==> src/rtl/mio_bus_arbiter_pkg.sv <==
// Shared encodings for the memory/IO port arbiter: FSM states and grant codes.
package mio_bus_arbiter_pkg;

    typedef enum logic [1:0] {
        ARB_IDLE = 2'd0,
        ARB_BUSY = 2'd1,
        ARB_RESP = 2'd2
    } arb_state_e;

    typedef enum logic {
        GNT_IF = 1'b0,
        GNT_D  = 1'b1
    } grant_e;

endpackage

==> src/rtl/mio_arb_starve.sv <==
// Fetch-vs-data priority decision with a saturating starvation counter.
module mio_arb_starve #(
    parameter int STARVE_MAX = 4
) (
    input  logic clk,
    input  logic rst_n,
    input  logic arb_en_i,
    input  logic if_req_i,
    input  logic d_req_i,
    output logic grant_d_o
);
    localparam int SW = $clog2(STARVE_MAX + 1);
    localparam logic [SW-1:0] STARVE_LIM = SW'(STARVE_MAX);

    logic [SW-1:0] starve_q;
    logic [SW-1:0] starve_d;
    logic          starved;

    assign starved   = (starve_q == STARVE_LIM);
    // Data wins by default; fetch only preempts once it has lost STARVE_MAX times in a row.
    assign grant_d_o = d_req_i & ~(if_req_i & starved);

    always_comb begin
        starve_d = starve_q;
        if (arb_en_i) begin
            if (if_req_i & ~grant_d_o) begin
                starve_d = '0;
            end else if (if_req_i & d_req_i & ~starved) begin
                starve_d = starve_q + SW'(1);
            end
        end
    end

    always_ff @(posedge clk or negedge rst_n) begin
        if (!rst_n) begin
            starve_q <= '0;
        end else begin
            starve_q <= starve_d;
        end
    end

endmodule

==> src/rtl/mio_bus_arbiter.sv <==
// Shares one memory/IO bus port between instruction fetch and data load/store.
// Optional access timeout is enabled with `define MIO_ARB_TIMEOUT_EN.
module mio_bus_arbiter
    import mio_bus_arbiter_pkg::*;
#(
    parameter int AW             = 32,
    parameter int DW             = 32,
    parameter int STARVE_MAX     = 4,
    parameter int TIMEOUT_CYCLES = 255
) (
    input  logic            clk,
    input  logic            rst_n,
    input  logic            if_req,
    input  logic [AW-1:0]   if_addr,
    output logic            if_done,
    input  logic            d_req,
    input  logic            d_we,
    input  logic [DW/8-1:0] d_be,
    input  logic [AW-1:0]   d_addr,
    input  logic [DW-1:0]   d_wdata,
    output logic            d_done,
    output logic [DW-1:0]   rdata,
    output logic            bus_req,
    output logic            bus_we,
    output logic [AW-1:0]   bus_addr,
    output logic [DW-1:0]   bus_wdata,
    output logic [DW/8-1:0] bus_be,
    input  logic [DW-1:0]   bus_rdata,
    input  logic            bus_ready,
    output logic            busy,
    output logic            err
);
    localparam int BW = DW / 8;

    arb_state_e       state_q;
    grant_e           gnt_q;
    logic             we_q;
    logic             bus_req_q;
    logic             bus_we_q;
    logic [AW-1:0]    bus_addr_q;
    logic [DW-1:0]    bus_wdata_q;
    logic [BW-1:0]    bus_be_q;
    logic [DW-1:0]    rdata_q;
    logic             if_done_q;
    logic             d_done_q;
    logic             grant_d;

    mio_arb_starve #(
        .STARVE_MAX (STARVE_MAX)
    ) u_starve (
        .clk       (clk),
        .rst_n     (rst_n),
        .arb_en_i  (state_q == ARB_IDLE),
        .if_req_i  (if_req),
        .d_req_i   (d_req),
        .grant_d_o (grant_d)
    );

`ifdef MIO_ARB_TIMEOUT_EN
    localparam int TMO_W = $clog2(TIMEOUT_CYCLES + 1);
    localparam logic [TMO_W-1:0] TMO_LAST = TMO_W'(TIMEOUT_CYCLES - 1);
    logic [TMO_W-1:0] tmo_q;
    logic             err_q;
    assign err = err_q;
`else
    assign err = 1'b0;
`endif

    always_ff @(posedge clk or negedge rst_n) begin
        if (!rst_n) begin
            state_q     <= ARB_IDLE;
            gnt_q       <= GNT_IF;
            we_q        <= 1'b0;
            bus_req_q   <= 1'b0;
            bus_we_q    <= 1'b0;
            bus_addr_q  <= '0;
            bus_wdata_q <= '0;
            bus_be_q    <= '0;
            rdata_q     <= '0;
            if_done_q   <= 1'b0;
            d_done_q    <= 1'b0;
`ifdef MIO_ARB_TIMEOUT_EN
            tmo_q       <= '0;
            err_q       <= 1'b0;
`endif
        end else begin
            if_done_q <= 1'b0;
            d_done_q  <= 1'b0;
`ifdef MIO_ARB_TIMEOUT_EN
            err_q     <= 1'b0;
`endif
            case (state_q)
                ARB_IDLE: begin
                    if (if_req | d_req) begin
                        state_q   <= ARB_BUSY;
                        bus_req_q <= 1'b1;
`ifdef MIO_ARB_TIMEOUT_EN
                        tmo_q     <= '0;
`endif
                        if (grant_d) begin
                            gnt_q       <= GNT_D;
                            we_q        <= d_we;
                            bus_we_q    <= d_we;
                            bus_addr_q  <= d_addr;
                            bus_wdata_q <= d_wdata;
                            bus_be_q    <= d_be;
                        end else begin
                            gnt_q       <= GNT_IF;
                            we_q        <= 1'b0;
                            bus_we_q    <= 1'b0;
                            bus_addr_q  <= if_addr;
                            bus_wdata_q <= '0;
                            bus_be_q    <= '1;
                        end
                    end
                end
                ARB_BUSY: begin
                    // Ready is checked first so a completion on the limit cycle is never reported as a timeout.
                    if (bus_ready) begin
                        state_q   <= ARB_RESP;
                        bus_req_q <= 1'b0;
                        bus_we_q  <= 1'b0;
                        rdata_q   <= we_q ? '0 : bus_rdata;
                        if_done_q <= (gnt_q == GNT_IF);
                        d_done_q  <= (gnt_q == GNT_D);
                    end
`ifdef MIO_ARB_TIMEOUT_EN
                    else if (tmo_q == TMO_LAST) begin
                        state_q   <= ARB_RESP;
                        bus_req_q <= 1'b0;
                        bus_we_q  <= 1'b0;
                        rdata_q   <= '0;
                        err_q     <= 1'b1;
                        if_done_q <= (gnt_q == GNT_IF);
                        d_done_q  <= (gnt_q == GNT_D);
                    end else begin
                        tmo_q <= tmo_q + TMO_W'(1);
                    end
`endif
                end
                ARB_RESP: begin
                    state_q <= ARB_IDLE;
                end
                default: begin
                    state_q <= ARB_IDLE;
                end
            endcase
        end
    end

    assign busy      = (state_q != ARB_IDLE);
    assign bus_req   = bus_req_q;
    assign bus_we    = bus_we_q;
    assign bus_addr  = bus_addr_q;
    assign bus_wdata = bus_wdata_q;
    assign bus_be    = bus_be_q;
    assign rdata     = rdata_q;
    assign if_done   = if_done_q;
    assign d_done    = d_done_q;

endmodule
==> config.mk <==
export PLATFORM = asap7
export DESIGN_NAME = mio_bus_arbiter
export DESIGN_NICKNAME = d
export VERILOG_FILES = /design/src/rtl/mio_bus_arbiter_pkg.sv /design/src/rtl/mio_arb_starve.sv /design/src/rtl/mio_bus_arbiter.sv
export SDC_FILE = /design/constraint.sdc
export NUM_CORES = 1
export LEC_CHECK = 0
export ABC_AREA = 1
export BUFFER_PORTS_ARGS = -buffer_cell BUFx2_ASAP7_75t_R
export CORE_ASPECT_RATIO = 0.9
export CORE_MARGIN = 1
export CORE_UTILIZATION = 55
export CORNER = BC
export DETAILED_ROUTE_END_ITERATION = 16
export PLACE_DENSITY_LB_ADDON = 0.25
export SLEW_MARGIN = 20
export SYNTH_ARGS = -nofsm -noshare
export SYNTH_HDL_FRONTEND = slang
export SYNTH_SLANG_ARGS = --single-unit
export TNS_END_PERCENT = 100
==> constraint.sdc <==
# times in ps, capacitances in fF
create_clock -name clk -period 260 [get_ports clk]
set_clock_uncertainty 15 [all_clocks]
set_input_delay 78 -clock clk [delete_from_list [all_inputs] [get_ports clk]]
set_output_delay 78 -clock clk [all_outputs]
set_load 1 [all_outputs]
### Yosys cells after proc, flatten, opt, wreduce, memory -nomap -nowiden

Cells that the tools add are included.

| storage, ports and cells | value |
|---|---|
| output and inout bits | 106 |
| input bits | 138 |
| word-level logic and storage cells | 56 |
| register bits after elaboration | 111 |

| operators by class | value |
|---|---|
| mux-type cells | 20 |
| $add $sub $neg | 1 |
| reduce and logical (&&, ||, !) cells | 9 |
| bitwise logic cells | 10 |
| eq/ne operators | 4 |

Operator list:

| operator | number |
|---|---|
| $mux W32 | 3 |
| $mux W1 | 9 |
| $reduce_and A2 Y1 | 4 |
| $mux W3 | 2 |
| $reduce_bool A2 Y1 | 3 |
| $and A1 B1 Y1 | 5 |
| $mux W2 | 2 |
| $mux W4 | 1 |
| $ne A2 B2 Y1 const B | 2 |
| $not A1 Y1 | 4 |
| $pmux W1 S2 | 2 |
| $pmux W2 S2 | 1 |
| $add A3 B1 Y3 const B | 1 |
| $eq A3 B3 Y1 const B | 1 |
| $reduce_and A3 Y1 | 1 |
| $eq A2 B1 Y1 const B | 1 |
| $logic_not A2 Y1 | 1 |
| $or A1 B1 Y1 | 1 |

### Depth between registers and ports, before layout

| logic depth | value |
|---|---|
| depth in word-level cells | 8 |
| depth in mapped cells | 7 |
| depth with buffers taken out | 6 |

### Hierarchy

From an unflattened synthesis, not the netlist that was laid out.

| second synthesis, totals | value |
|---|---|
| cell total of the unflattened synthesis | 638 |
| area, all modules | 90.061 µm² |

Modules (own cells, without submodules):

| module | cells each | instances | area each (µm²) |
|---|---|---|---|
| mio_bus_arbiter | 615 | 1 | 86.853 |
| mio_arb_starve | 23 | 1 | 3.208 |

### Worst setup path after synthesis

No wires, ideal clock.

| timing path | value |
|---|---|
| path type | input-to-reg |
| start | input if_req |
| end | register u_starve.starve_q[2] |
| cell stages on the path | 6 |
| data required time | 229.5 ps |
| setup time | 15.5 ps |
| buffers on the path | 1 |
| arrival | 172.2 ps |
| setup slack | 57.2 ps |
| cell sequence | INVx1 > NOR2x1 > AOI21x1 > BUFx2 > OAI21x1 > OAI21x1 |

| between the ends | value |
|---|---|
| word-level cells in the longest chain between the ends | 7 |
| elaborated cells between the ends (all ways) | 10 |
| those cells by class | mux: 1; bitwise: 7; reduce/logical: 2 |

RTL lines:

| what | line | RTL |
|---|---|---|
| from (decl) | mio_bus_arbiter.sv:13 | `input logic if_req,` |
| $and A1 B1 Y1 | mio_arb_starve.sv:21 | `assign grant_d_o = d_req_i & ~(if_req_i & starved);` |
| $not A1 Y1 | mio_arb_starve.sv:21 |  |
| $and A1 B1 Y1 | mio_arb_starve.sv:21 |  |
| $not A1 Y1 | mio_arb_starve.sv:26 | `if (if_req_i & ~grant_d_o) begin` |
| $and A1 B1 Y1 | mio_arb_starve.sv:26 |  |
| $reduce_bool A2 Y1 (no source line) | - |  |
| $reduce_and A2 Y1 (no source line) | - |  |
| to (signal assigned) | mio_arb_starve.sv:38 | `starve_q <= starve_d;` |
| to (decl) | mio_arb_starve.sv:15 | `logic [SW-1:0] starve_q;` |

Several ways; a longest one is shown, not always the timed one.
A chain may end at the register's enable or synchronous reset.

### Worst setup path after layout

| timing path | value |
|---|---|
| start | register state_q[1] |
| end | output busy |

| between the ends | value |
|---|---|
| word-level cells in the longest chain between the ends | 1 |

RTL lines:

| what | line | RTL |
|---|---|---|
| from (decl) | mio_bus_arbiter.sv:35 | `arb_state_e state_q;` |
| from (signal assigned) | mio_bus_arbiter.sv:71 | `state_q <= ARB_IDLE;` |
| from (signal assigned) | mio_bus_arbiter.sv:95 | `state_q <= ARB_BUSY;` |
| from (signal assigned) | mio_bus_arbiter.sv:120 | `state_q <= ARB_RESP;` |
| $reduce_bool A2 Y1 | mio_bus_arbiter.sv:151 | `assign busy = (state_q != ARB_IDLE);` |
| to (decl) | mio_bus_arbiter.sv:30 | `output logic busy,` |

Every way passes these cells.

==> run summary <==
Tcrit/Tclk final: 92.24%
Clock Path Buffers: 2
CP startpoint kind: flip-flop
Core Footprint: 145.1 um2
Kind of critical path: reg2out
Port bufs: 242
Htree depth: 3
Total power: 0.003240 W
Via/cell ratio: 6.074
Synth Flop Type: DFFASRHQNx1
Post-CTS Hold Fix Bufs: 0
Syn Std Cell Area: 81.55 um2
M2 Wirelength: 610 um
Worst-Margin Slew: 115.7 ps
CTS clock-pin slew for the worst setup and hold paths: 23 ps
TritonCTS clock tree: done
Hold Crit Class: in2async
WP data arrival: 147 ps
Most frequent cell after synthesis: INVx1
WP buf/inv: 1
Row cnt: 42
Post-synthesis sequential element count: 111
Synth Instances: 590
Status: finished, final reports clean
Die Y: 13.55 um
Hold Worst Slack: 4.410 ps
GPL Wtd Cong: 0.5815
1st-iter DRT viols: 154
Final number of setup-violating endpoints: 0
Crit path capture: busy
Worst Setup SP: state_q[1]$_DFFE_PN0P_
Via count: 6202
CP Max Fanout: 4
WL/cell: 1.754 um
R2R Path End: bus_wdata[0]$_DFFE_PN0P_
Largest net degree at the start of global routing: 76
M4 wire len: 235 um
FMAX: 4170 MHz
DRT Wirelength: 1791 um
Max incr delay on CP: 59 ps
Clock Sinks: 111
Share of cells above drive strength 1: 33.08%
Most area-consuming cells after synthesis: DFFASRHQNx1, NOR2x1, AOI21x1, AO21x1, INVx1
Final Slew Violations: 0
Post-CTS Setup Repair Bufs: 0
Post-CTS sizing: 0
Drc violations: 0
Commonest cells post-synth: INVx1, DFFASRHQNx1, NOR2x1, AO21x1, AOI21x1
Worst EP required: 167 ps
Crit. End Element: output port
Final setup TNS: 0 ps
Unique cell type count in the Yosys netlist: 20
Top sig layer: M5
Initial core utilization: 56.19%
Unrepaired setup endpoints after global routing: false
M3 routed WL: 801 um
P_leak: 47.72 nW
Ys Warns: 1
Avg Cell Area, Syn: 0.1382 um2
Post-synth top area cell: DFFASRHQNx1
Area grow syn2layout: 31.27%
CTS Buf Count: 9
Congestion Overflow GR: 0
Seq/Total Area, Yosys: 51.60%
All-layer global routing usage: 10.98%
Post-synth ARST share: 100.0%
First-pass GRT wire length: 2876 um
Post-synth top area share: 51.60%
Worst skew pair latency: 49 ps
Max_cap viols: 0
Slowest CP cell: DFFASRHQNx1
Final hold violations: 0
Worst path top cell family by delay: flip-flops
Final ANT Viol Nets: 0
Total stage count of the critical path: 2
Post-DP HPWL: 1377 um
Ant. Diodes: 0
Crit path cell chain: NAND2x2 -> BUFx2
Peak supply drop: 0.01060 V
Vias in the first global route: 6119
Io pins: 244
Fin crit period: 239.8 ps
Chip Width: 14.84 um
Clock Tree Root: BUFx4
Die Area: 201.0 um2
Worst r2r path cells: 5
R2r setup slk: 47 ps
Final Net Count: 1070
Max transition margin: 63.85%
Power density over the cells: 30270 nW/um2
1st-pass router iterations: 4
R2R Path Start: state_q[1]$_DFFE_PN0P_
-- power breakdown --
group,total [W],switching [W],internal (W)
Combinational,0.00166,0.000869,0.000788
Sequential,0.00126,0.000199,0.00107
Clock,0.000319,0.000214,0.000105
Total,0.00324,0.00128,0.00196
-- stage by stage --
stage | cells | util [%] | setup slack [ps] | area [um2]
after global placement | 1005 | 72.74 | 29.99 | 105.6
after CTS | 1021 | 73.76 | 18.28 | 107.0
after global routing | 1021 | 73.76 | 14.49 | 107.0
after floorplan | 700 | - | 57.25 | 86.36
after detailed placement | 1005 | 72.74 | 28.75 | 105.6
final | 1021 | 73.76 | 20.16 | 107.0
-- routing by layer --
metal / up-vias / global-route usage (%)
M5: 0 / 5.611
M4: 143 / 4.671
M1: 2347 / -
M7: - / 0
M3: 476 / 20.52
M6: 0 / 0
M2: 3236 / 23.78
-- worst min-delay path by stage --
| stage | start | to | slack (ps) | cells after the start |
|---|---|---|---|---|
| after floorplan | bus_be[0]$_DFFE_PN0P_ | bus_be[0]$_DFFE_PN0P_ | 22 | 1 |
| after global placement | bus_be[2]$_DFFE_PN0P_ | bus_be[2]$_DFFE_PN0P_ | 23 | 1 |
| after detailed placement | bus_be[2]$_DFFE_PN0P_ | bus_be[2]$_DFFE_PN0P_ | 23 | 1 |
| after CTS | rst_n | bus_addr[11]$_DFFE_PN0P_ | 3 | 1 |
| after global routing | rst_n | bus_addr[11]$_DFFE_PN0P_ | 2 | 1 |
| final | rst_n | bus_addr[11]$_DFFE_PN0P_ | 4 | 1 |
-- cell families (layout without fill, tap and decap cells) --
logic type	count (synthesis)	in the layout	share of synthesized area (%)
AO/OA/AOI/OAI	145	145	18.31
XOR/XNOR	2	2	0.3933
buffers and inverters	146	383	9.279
flip-flops	111	111	51.60
other	2	112	0.1073
AND/OR/NAND/NOR	184	184	20.31
-- final cells by class --
cell class                      count  area, um2
Sequential cell                   111      42.08
Multi-Input combinational cell    331      31.83
Clock inverter                      5     0.4082
Clock buffer                       11      1.064
Tap cell                           84      2.449
Tie cell                          112      4.899
Inverter                          114      5.016
Timing Repair Buffer              253      19.30
Fill cell                         753      38.08
-- registers in the layout, indices dropped and copies added (netlist names) --
name and flops:
bus_addr 32, bus_be 4, bus_req 1, bus_wdata 32, bus_we 1, d_done 1
gnt_q 1, if_done 1, rdata 32, state_q 2, u_starve.starve_q 3, we_q 1
-- placed cells by master (no fill, tap or decap), types with 4 or more instances in the layout --
cell type and instances:
AND2x2 34, OAI21x1 11, AOI21x1 66, BUFx3 4, AO21x1 68, INVx1 113, BUFx4 9, DFFASRHQNx1 111
TIEHIx1 111, NAND2x1 38, BUFx6f 6, BUFx2 244, NOR2x1 104
Note: power is estimated with default switching activity, not from simulation.
